## src/rtl/serial_adder_sub.sv

```systemverilog
// Multi-cycle add/subtract: a BITS_PER_CYCLE-wide ripple slice plus carry flop, LSB-first.
// Latency: start edge, then WIDTH/BITS_PER_CYCLE slice edges; done pulses the cycle after the last slice.
// Backpressure: start is accepted only while ready=1; start during BUSY/DONE is dropped, abort cancels BUSY.
module serial_adder_sub #(
    parameter int WIDTH          = 8,
    parameter int BITS_PER_CYCLE = 2
) (
    input  logic             clk,
    input  logic             rst_n,
    input  logic             start,
    input  logic             abort,
    input  logic             sub,
    input  logic [WIDTH-1:0] a,
    input  logic [WIDTH-1:0] b,
    input  logic             cin,
    output logic             ready,
    output logic             busy,
    output logic             done,
    output logic [WIDTH-1:0] sum,
    output logic             cout,
    output logic             ovf
);

    localparam int NSTEP = WIDTH / BITS_PER_CYCLE;
    localparam int SW    = (NSTEP > 1) ? $clog2(NSTEP) : 1;
    localparam logic [SW-1:0] LAST_STEP = SW'(NSTEP - 1);

    if (WIDTH < 2 || BITS_PER_CYCLE < 1 || BITS_PER_CYCLE > WIDTH ||
        (WIDTH % BITS_PER_CYCLE) != 0) begin : g_bad_param
        $error("serial_adder_sub: illegal WIDTH/BITS_PER_CYCLE combination");
    end

    typedef enum logic [1:0] {
        IDLE = 2'd0,
        BUSY = 2'd1,
        DONE = 2'd2
    } state_t;

    state_t                        state_q;
    state_t                        state_d;
    logic [WIDTH-1:0]              op_a;
    logic [WIDTH-1:0]              op_b;
    logic [WIDTH-1:0]              part;
    logic                          carry;
    logic [SW-1:0]                 step;
    logic [BITS_PER_CYCLE-1:0]     slice_sum;
    logic [BITS_PER_CYCLE:0]       chain;
    logic [WIDTH+BITS_PER_CYCLE-1:0] part_cat;
    logic [WIDTH-1:0]              part_next;
    logic                          last_step;

    // Ripple slice over the low bits of the operand shift registers; chain[i] is the carry into bit i.
    always_comb begin
        chain     = '0;
        slice_sum = '0;
        chain[0]  = carry;
        for (int i = 0; i < BITS_PER_CYCLE; i++) begin
            slice_sum[i] = op_a[i] ^ op_b[i] ^ chain[i];
            chain[i+1]   = (op_a[i] & op_b[i]) | (chain[i] & (op_a[i] ^ op_b[i]));
        end
    end

    // New slice enters the partial sum from the MSB side; after the last slice it is the full result.
    assign part_cat  = {slice_sum, part};
    assign part_next = WIDTH'(part_cat >> BITS_PER_CYCLE);
    assign last_step = (step == LAST_STEP);

    // State register.
    always_ff @(posedge clk or negedge rst_n) begin
        if (!rst_n) begin
            state_q <= IDLE;
        end else begin
            state_q <= state_d;
        end
    end

    // Next-state: abort beats completion, DONE always lasts exactly one cycle.
    always_comb begin
        state_d = state_q;
        case (state_q)
            IDLE: if (start) state_d = BUSY;
            BUSY: begin
                if (abort) begin
                    state_d = IDLE;
                end else if (last_step) begin
                    state_d = DONE;
                end
            end
            DONE:    state_d = IDLE;
            default: state_d = IDLE;
        endcase
    end

    assign ready = (state_q == IDLE);
    assign busy  = (state_q == BUSY);
    assign done  = (state_q == DONE);

    // Operand capture, per-slice shifting, and result load on the edge entering DONE.
    // Subtraction is a + ~b + ~borrow, so the carry flop starts at cin ^ sub.
    always_ff @(posedge clk or negedge rst_n) begin
        if (!rst_n) begin
            op_a  <= '0;
            op_b  <= '0;
            part  <= '0;
            carry <= 1'b0;
            step  <= '0;
            sum   <= '0;
            cout  <= 1'b0;
            ovf   <= 1'b0;
        end else if (state_q == IDLE && start) begin
            op_a  <= a;
            op_b  <= sub ? ~b : b;
            carry <= cin ^ sub;
            step  <= '0;
            part  <= '0;
        end else if (state_q == BUSY) begin
            op_a  <= op_a >> BITS_PER_CYCLE;
            op_b  <= op_b >> BITS_PER_CYCLE;
            carry <= chain[BITS_PER_CYCLE];
            step  <= step + 1'b1;
            part  <= part_next;
            if (last_step && !abort) begin
                sum  <= part_next;
                cout <= chain[BITS_PER_CYCLE];
                ovf  <= chain[BITS_PER_CYCLE] ^ chain[BITS_PER_CYCLE-1];
            end
        end
    end

endmodule
```

## config.mk

```make
export PLATFORM = asap7
export DESIGN_NAME = serial_adder_sub
export DESIGN_NICKNAME = d
export VERILOG_FILES = /design/src/rtl/serial_adder_sub.sv
export SDC_FILE = /design/constraint.sdc
export NUM_CORES = 1
export LEC_CHECK = 0
export ABC_AREA = 1
export BUFFER_PORTS_ARGS = -buffer_cell BUFx2_ASAP7_75t_R
export CAP_MARGIN = 40
export CORE_MARGIN = 3
export CORE_UTILIZATION = 49
export CORNER = TC
export DETAILED_ROUTE_END_ITERATION = 10
export PLACE_DENSITY = 0.75
export RECOVER_POWER = 50
export SETUP_SLACK_MARGIN = 40.0
export SKIP_LAST_GASP = 1
export SYNTH_ARGS = -nofsm -noshare
export SYNTH_HDL_FRONTEND = slang
export SYNTH_SLANG_ARGS = --single-unit
```

## constraint.sdc

```tcl
# times in ps, capacitances in fF
create_clock -name clk -period 397 [get_ports clk]
set_input_delay 19.85 -clock clk [delete_from_list [all_inputs] [get_ports clk]]
set_output_delay 19.85 -clock clk [all_outputs]
set_load 2 [all_outputs]
```

==> results of run 1 <==
-- synth_stat cells, types with 2 or more instances --
cell / number
OAI21x1: 19
XOR2x2: 8
BUFx3: 3
NAND3x1: 11
BUFx6f: 5
DFFASRHQNx1: 37
AOI21x1: 5
NAND2x1: 29
NOR2x1: 27
NOR3x1: 6
AO22x2: 6
FAx1: 2
XNOR2x2: 3
BUFx12f: 3
INVx1: 38
OAI22x1: 5
-- critical path: cells and delay by family, from the launching register on --
| family | cells | cell delay [ps] |
|---|---|---|
| flip-flops | 1 | 118 |
| AND/OR/NAND/NOR | 1 | 70 |
| buffers and inverters | 2 | 59 |
-- stage by stage --
step	std cells	hold WS (ps)	cell area (um2)	utilization [%]
3_5_place_dp	336	42.8	37.0	57.9
3_3_place_gp	336	42.5	37.0	57.9
2_1_floorplan	254	-1.31	34.5	-
4_1_cts	362	0.0490	39.0	61.0
5_1_grt	362	0.252	39.0	61.0
6_report	362	1.52	39.0	61.0
-- worst paths after layout --
| path | end | depth (start not counted) | slack [ps] | from |
|---|---|---|---|---|
| max | busy | 3 | 73 | state_q[1] |
| min | op_a[3] | 4 | 2 | a[3] |
| max reg2reg | op_b[4] | 5 | 106 | state_q[0] |
| min reg2reg | op_b[7] | 1 | 57 | op_b[7] |
| max in group asynchronous | sum[5] | 2 | 354 | rst_n |
| min in group asynchronous | cout | 2 | 7 | rst_n |
-- flip-flops by register name (all words and copies together) (netlist names) --
register,count
op_a,8
part,6
ovf,1
cout,1
carry,1
sum,8
state_q,2
op_b,8
step,2
-- kinds of logic (layout without fill, tap and decap cells) --
kind of cell,Yosys count,in the layout,share of synthesized area [%]
simple gates,76,76,24.8
buf+inv,54,104,11.9
compound gates,37,37,14.0
flops,37,37,42.6
xor+xnor,11,11,5.36
fa+ha+maj,2,2,1.24
other cells,1,37,0.133
-- final cells by class --
type	count	share of cell area, %
Clock buffer	7	1.57
Clock inverter	1	0.187
Inverter	42	5.27
Multi-Input combinational cell	126	38.3
Sequential cell	37	36.0
Tap cell	58	4.34
Tie cell	37	4.15
Timing Repair Buffer	54	10.2
-- power by group through the flow --
stage | combinational, mW | clock [mW] | sequential, mW
after CTS | 0.276 | 0.0619 | 0.197
final | 0.272 | 0.0608 | 0.197
after detailed placement | 0.272 | 0 | 0.201
after floorplan | 0.254 | 0 | 0.191
after global routing | 0.290 | 0.0655 | 0.200
after global placement | 0.269 | 0 | 0.200
-- routing by layer --
layer	vias up	track usage, %	share of wire (%)
M7	-	0	0
M6	0	0	0
M5	0	1.57	5.5
M4	28	1.93	11
M3	81	7.33	48
M2	1112	7.63	35
M1	792	-	-
-- what timing repair did --
action                                 CTS  global route
gates resized for setup                  0             0
hold buffers                            18             0
endpoints found under the hold margin   47             0
==> impl_metrics.yaml, run 1 <==
run_status:
  status: "finished, final reports clean"
route:
  route.m3.wl_um: 282
  wire_per_inst_um: 1.62
  wl_m2_um: 208
  drtIter0Drc: 77
  vias: 2013
  vias_per_cell: 5.56
  m4WireLength_um: 64
  drt-pass1-iter-count: 2
  routed_wl_um: 587
  ant_nets: 0
  drc: 0
layout:
  layout_common_cells: "BUFx2 (58), INVx1 (38), DFFASRHQNx1 (37), TIEHIx1 (37), NAND2x1 (29)"
  layout_commonest_cell: "BUFx2"
  drive_above_1_share_pct: 28.9
  seq_area_um2: 14.0
  multiInputGateArea_um2: 14.9
  syn2layout_area_growth_pct: 18.4
  fin_nets: 327
  fillers: 361
  antenna_cells: 0
global_routing:
  grt_overflow: 0
  grt_pass1_wl_um: 968
  grt_use_total_pct: 3.77
  grt_max_degree: 38
  grt_pass1_vias: 1984
cts:
  clock_sinks: 37
  clock_path_buffers: 2
  cts_buffers: 5
  cts_tree: "built"
  cts_setup_buffers: 0
  insertion_delay_ps: 53
  cts.clk_slew.worst_paths_ps: 34
  cts_root_buffer: "BUFx2"
  htree_levels: 2
power_and_ir_drop:
  p_clk_share_pct: 11.5
  net-switching-power_mw: 0.237
  ir_drop_uv: 3070
  power_frac_comb_pct: 51.3
  p_per_area_nw_per_um2: 13600
  finalPower_mw: 0.530
  netSwitchingFraction_pct: 44.7
  p_leak_nw: 22.9
  power_frac_seq_pct: 37.2
  intPower_mw: 0.293
synthesis:
  async_reset_ff_share_pct: 100
  synth_cell_types: 27
  yosys-top-cells-area: "DFFASRHQNx1 (43%), NAND2x1 (7.7%), NOR2x1 (7.2%)"
  avgSynthCellArea_um2: 0.151
  synth_top_area_share_pct: 42.6
  netlist_area_um2: 32.9
  ys_seq_area_share_pct: 42.6
  ys_ff_latch: 37
  yosys.area.top_type: "DFFASRHQNx1"
  yosys_warnings: 1
  ys.flop_type: "DFFASRHQNx1"
  syn_inst: 218
setup_path:
  critPathMaxFanout: 11
  criticalPathCategory: "flop to output pin"
  worstSetupEndpointType: "output pin"
  critPathLaunchType: "flop"
  arrival_ps: 304
  crit_required_ps: 377
  crit_chain: "NAND2x2, INVx2, BUFx2"
  cp_slowest_stage_delay_ps: 118
  slowest_stage: "DFFASRHQNx1"
die:
  std_cell_rows: 29
  initial_utilization_pct: 51.5
  ios: 35
  die-area_um2: 201
  core_region_area_um2: 63.8
  fp.dieW_um: 14.2
  die_y_um: 14.2
timing:
  max-slew-margin-rel_pct: 49.3
  fmax_ghz: 3.09
  final.setup_skew_ps: 4.60
  rsz0062_at_grt: "no"
  finalCritPeriodShare_pct: 81.6
  tightest_slew_ps: 162
  finalMaxSlewViolations: 0
  final.setup.worst_slack_ps: 73.1
  setup_tns_ps: 0
  finalHoldViolCount: 0
  finalSetupViolations: 0
  layout_min_cycle_time_ps: 324
hold_path:
  hp-class: "input pin to flop"
placement:
  io_buffer_count: 34
  place_worst_setup_slack_ps: 110
  dp_hpwl_um: 455
  gp_congestion: 0.535
flow_run:
  drv_cap: 0
Note: power is estimated with default switching activity, not from simulation.
==> run 2, diff against run 1 <==
==> constraint.sdc (replaced) <==
# times in ps, capacitances in fF
create_clock -name clk -period 335 [get_ports clk]
set_input_delay 16.75 -clock clk [delete_from_list [all_inputs] [get_ports clk]]
set_output_delay 16.75 -clock clk [all_outputs]
set_load 2 [all_outputs]
==> impl_metrics.yaml, run 2 (synthesis results as in run 1) <==
route:
  ant_nets: 0
  vias: 2033
  routed_wl_um: 601
  drt-pass1-iter-count: 4
  drc: 0
  wire_per_inst_um: 1.63
  vias_per_cell: 5.51
  drtIter0Drc: 47
timing:
  finalCritPeriodShare_pct: 82.8
  tightest_slew_ps: 160
  max-slew-margin-rel_pct: 50.0
  holdWs_ps: 2.32
  final.setup.worst_slack_ps: 57.7
  setup_tns_ps: 0
  finalSetupViolations: 0
  layout_min_cycle_time_ps: 277
  rsz0062_at_grt: "no"
  final.setup_skew_ps: 5.98
  fmax_ghz: 3.61
  finalHoldViolCount: 0
  finalMaxSlewViolations: 0
setup_path:
  crit_required_ps: 318
  criticalPathCategory: "flop to output pin"
  arrival_ps: 261
  critPathLaunchType: "flop"
  slowest_stage: "DFFASRHQNx1"
  critPathMaxFanout: 11
  critPathBufInv: 3
  reg2reg_slack_ps: 76
  cp_top_family: "flip-flops"
  cp_slowest_stage_delay_ps: 91
  worstSetupEndpointType: "output pin"
  crit_chain: "INVx5, NAND2x2, INVx2, BUFx2"
layout:
  layout_commonest_cell: "BUFx2"
  reg_top3: "op_a (8), op_b (8), sum (8)"
  layout_common_cells: "BUFx2 (61), INVx1 (38), DFFASRHQNx1 (37), TIEHIx1 (37), NAND2x1 (29)"
  stdcell_count: 369
  final_util_pct: 61.9
  fillers: 354
  syn2layout_area_growth_pct: 20.2
  fin_nets: 334
  drive_above_1_share_pct: 30.5
  antenna_cells: 0
  final_area_um2: 39.5
cts:
  cts_buffers: 5
  clock_path_buffers: 2
  insertion_delay_ps: 55
  htree_levels: 2
  clock_sinks: 37
  cts.clk_slew.worst_paths_ps: 39
  cts_tree: "built"
  cts_root_buffer: "BUFx2"
  cts_setup_buffers: 0
hold_path:
  hp-class: "input pin to async pin"
global_routing:
  grt_max_degree: 38
  grt_use_total_pct: 3.88
  grt_overflow: 0
  grt_pass1_vias: 1946
  grt_pass1_wl_um: 990
run_status:
  status: "finished, final reports clean"
die:
  core_region_area_um2: 63.8
  initial_utilization_pct: 51.5
  std_cell_rows: 29
  ios: 35
  die-area_um2: 201
  fp.dieW_um: 14.2
  die_y_um: 14.2
power_and_ir_drop:
  ir_drop_uv: 4790
  power_frac_comb_pct: 52.4
  power_frac_seq_pct: 35.9
  net-switching-power_mw: 0.284
  p_leak_nw: 23.6
  netSwitchingFraction_pct: 44.9
  p_per_area_nw_per_um2: 16000
  finalPower_mw: 0.633
  p_clk_share_pct: 11.6
  intPower_mw: 0.349
placement:
  place_worst_setup_slack_ps: 75.5
  placed_cells: 339
  place_area_um2: 37.2
  io_buffer_count: 34
  dp_hpwl_um: 462
  gp_congestion: 0.532
flow_run:
  drv_cap: 0
run 2: cell count changes in the layout (fill, tap and decap cells not counted):
| cell | change |
|---|---|
| BUFx2 | +3 |
| BUFx3 | +3 |
| INVx4 | +1 |
run 2: layout make-up:
cell class / instances / area [um2] / share of cell area [%]
Timing Repair Buffer: 61 / 4.52 / 11.4
Tap cell: 58 / 1.69 / 4.28
Multi-Input combinational cell: 126 / 14.9 / 37.8
Clock inverter: 2 / 0.160 / 0.406
Sequential cell: 37 / 14.0 / 35.5
Inverter: 42 / 2.06 / 5.20
Clock buffer: 6 / 0.539 / 1.36
Tie cell: 37 / 1.62 / 4.09
run 2: timing repair:
action / in CTS / in global routing
hold buffers: 20 / 2
hold endpoints to repair: 48 / 2
resized for setup: 0 / 0
run 2: power by group through the flow:
| stage | Sequential (mW) | Clock [mW] | Combinational [mW] |
|---|---|---|---|
| floorplan | 0.227 | 0 | 0.302 |
| global placement | 0.231 | 0 | 0.329 |
| detailed placement | 0.232 | 0 | 0.331 |
| CTS | 0.228 | 0.0744 | 0.336 |
| global route | 0.231 | 0.0788 | 0.353 |
| finish | 0.227 | 0.0737 | 0.332 |
run 2: worst register-to-register path: stages (launching register included):
cell and delay [ps]:
DFFASRHQNx1 60, INVx1 19, FAx1 35, INVx1 20, FAx1 63, INVx1 20, NAND3x1 14, NAND2x1 13
run 2: routing by layer:
metal | vias to the layer above | track usage (%) | wire length (um) | part of all wire, %
M4 | 28 | 1.99 | 73 | 12
M2 | 1100 | 7.93 | 209 | 35
M3 | 99 | 7.36 | 287 | 48
M6 | 0 | 0 | 0 | 0
M1 | 806 | - | - | -
M7 | - | 0 | 0 | 0
M5 | 0 | 1.72 | 30 | 5.0
run 2: final timing paths:
kind,start,endpoint,depth (start not counted)
max in group asynchronous,rst_n,part[2],2
max reg2reg,op_b[0],sum[7],7
min in group clk,b[1],op_b[1],4
max,state_q[0],busy,4
min reg2reg,op_a[7],op_a[7],1
min,rst_n,ovf,2
==> run 3, diff against run 2 <==
--- a/config.mk
+++ b/config.mk
@@ -5,7 +5,7 @@
 export SDC_FILE = /design/constraint.sdc
 export NUM_CORES = 1
 export LEC_CHECK = 0
-export ABC_AREA = 1
+export ABC_AREA = 0
 export BUFFER_PORTS_ARGS = -buffer_cell BUFx2_ASAP7_75t_R
 export CAP_MARGIN = 40
 export CORE_MARGIN = 3
==> constraint.sdc (replaced) <==
# times in ps, capacitances in fF
create_clock -name clk -period 290 [get_ports clk]
set_input_delay 14.5 -clock clk [delete_from_list [all_inputs] [get_ports clk]]
set_output_delay 14.5 -clock clk [all_outputs]
set_load 2 [all_outputs]
==> impl_metrics.yaml, run 3 <==
run_status:
  status: "finished, final reports clean"
route:
  ant_nets: 0
  vias: 2235
  routed_wl_um: 635
  vias_per_cell: 6.19
  drtIter0Drc: 76
  drt-pass1-iter-count: 3
  wire_per_inst_um: 1.76
  drc: 0
cts:
  cts_root_buffer: "BUFx2"
  htree_levels: 2
  cts_buffers: 5
  clock_sinks: 37
  cts_tree: "built"
  clock_path_buffers: 2
  cts.clk_slew.worst_paths_ps: 38
  insertion_delay_ps: 54
layout:
  reg_top3: "op_a (8), op_b (8), sum (8)"
  fin_nets: 328
  layout_common_cells: "BUFx2 (58), INVx1 (39), DFFASRHQNx1 (37), TIEHIx1 (37), AO21x1 (19)"
  drive_above_1_share_pct: 45.2
  layout_commonest_cell: "BUFx2"
  syn2layout_area_growth_pct: 24.2
  antenna_cells: 0
setup_path:
  reg2reg_from: "op_b[0]"
  crit_chain: "INVx2, FAx1, INVx1, FAx1, XOR2x2, OR5x1, OA21x2"
  cp_top_family: "flip-flops"
  cp_slowest_stage_delay_ps: 65
  cp-startpoint: "op_b[0]"
  crit_required_ps: 340
  worst-r2r-cell-count: 7
  worstReg2RegEnd: "ovf"
  cp_common_cell: "FAx1"
  critPathBufInv: 2
  worstSetupEndpointType: "flop"
  critPathMaxFanout: 2
  arrival_ps: 302
  reg2reg_slack_ps: 38
  criticalPathCategory: "flop to flop"
  critPathLaunchType: "flop"
  slowest_stage: "DFFASRHQNx1"
hold_path:
  worstHoldStart: "b[5]"
  min_to: "op_b[5]"
  hold_depth: 4
  hp-class: "input pin to flop"
timing:
  finalMaxSlewViolations: 0
  final.setup_skew_ps: 5.74
  finalHoldViolCount: 0
  max-slew-margin-rel_pct: 47.3
  rsz0062_at_grt: "yes"
  fmax_ghz: 3.97
  layout_min_cycle_time_ps: 252
  finalSetupViolations: 0
  setup_tns_ps: 0
  tightest_slew_ps: 169
  finalCritPeriodShare_pct: 86.8
synthesis:
  yosys-top-cells-area: "DFFASRHQNx1 (44%), AO31x2 (5.9%), INVx1 (5.6%)"
  yosys_warnings: 1
  synth_most_common_cell: "INVx1"
  ys_seq_area_share_pct: 44.2
  netlist_area_um2: 31.8
  avgSynthCellArea_um2: 0.153
  ys_ff_latch: 37
  syn_inst: 208
  yosys.area.top_type: "DFFASRHQNx1"
  ys.flop_type: "DFFASRHQNx1"
  synth_top_area_share_pct: 44.2
  synth_cell_types: 28
  synthTopCellsByCount: "INVx1 (41), DFFASRHQNx1 (37), AO21x1 (19)"
  async_reset_ff_share_pct: 100
die:
  std_cell_rows: 28
  initial_utilization_pct: 52.6
  core_region_area_um2: 60.4
  die_y_um: 14.1
  ios: 35
  fp.dieW_um: 14.1
  die-area_um2: 197
power_and_ir_drop:
  finalPower_mw: 0.779
  p_per_area_nw_per_um2: 19700
  ir_drop_uv: 4690
  p_leak_nw: 27.1
global_routing:
  grt_max_degree: 38
  grt_pass1_vias: 2145
  grt_pass1_wl_mm: 1.04
  grt_overflow: 0
  grt_use_total_pct: 4.05
placement:
  io_buffer_count: 34
  dp_hpwl_um: 454
  gp_congestion: 0.531
flow_run:
  drv_cap: 0
## run 3: cell count changes in the layout (fill, tap and decap cells not counted), moves of 6 or more
| cell | delta |
|---|---|
| AO21x1 | +19 |
| AO22x2 | -6 |
| AO31x2 | +8 |
| AO32x1 | +11 |
| BUFx3 | +8 |
| NAND2x1 | -28 |
| NAND3x1 | -11 |
| NOR2x1 | -27 |
| NOR3x1 | -6 |
| OA21x2 | +16 |
| OAI21x1 | -19 |
| OR3x1 | +8 |
| OR5x1 | +10 |
## run 3: layer usage
layer / track usage (%) / wire length [um]
M2: 8.33 / 221
M3: 7.50 / 295
M4: 2.56 / 88
M5: 1.53 / 29
M6: 0 / 0
M7: 0 / 0
## run 3: power breakdown
part	total [mW]	internal [mW]	switching [mW]
Clock	0.102	0.0480	0.0537
Sequential	0.264	0.241	0.0233
Combinational	0.413	0.214	0.199
## run 3: stage by stage
stage | instance area, um2 | setup slack [ps] | utilization (%) | hold WS (ps) | std cells
after floorplan | 33.3 | 43.1 | - | -6.66 | 244
after global placement | 36.0 | 39.5 | 59.7 | 39.3 | 324
after detailed placement | 36.0 | 33.1 | 59.7 | 39.5 | 324
after CTS | 38.5 | 37.1 | 63.8 | 0.177 | 353
after global routing | 39.4 | 29.8 | 65.3 | 3.32 | 361
final | 39.4 | 38.2 | 65.3 | 6.46 | 361
## run 3: worst max-delay path by stage
stage | endpoint | slack, ps | cells past startpoint
after detailed placement | ovf | 33 | 7
after global routing | ovf | 30 | 7
after floorplan | ovf | 43 | 7
after CTS | busy | 37 | 5
final | ovf | 38 | 7
after global placement | ovf | 39 | 7
## run 3: kinds of logic after synthesis
| family | count (synthesis) | synth area share, % |
|---|---|---|
| other | 1 | 0.138 |
| adder cells (fa/ha/maj) | 2 | 1.29 |
| AO/OA/AOI/OAI | 61 | 22.9 |
| flip-flops | 37 | 44.2 |
| buffers and inverters | 61 | 13.0 |
| XOR/XNOR | 10 | 5.05 |
| AND/OR/NAND/NOR | 36 | 13.5 |
## run 3: cell type report
cell class	count	area, um2
tap	56	1.63
sequential	37	14.0
tie	37	1.62
multi-input combinational	109	13.6
clock inverter	1	0.0875
inverter	43	2.00
timing repair buffer	71	5.73
fill	323	21.0
clock buffer	7	0.773
## run 3: worst register-to-register path, delay by kind of cell, from the launching register on
family                     cells  stage delay, ps
adders and majority gates      2              60
AOI/OAI and AO/OA              1              19
and+or+nand+nor                1              37
DFF                            1              65
buffers and inverters          2              32
xor gates and xnor gates       1              34
## run 3: timing repair
item	4_1_cts	5_1_grt
hold buffers	16	3
endpoints found under the hold margin	48	3
setup buffers	5	5
setup endpoints to repair	6	6
gates resized for setup	1	6
pin swaps	5	1
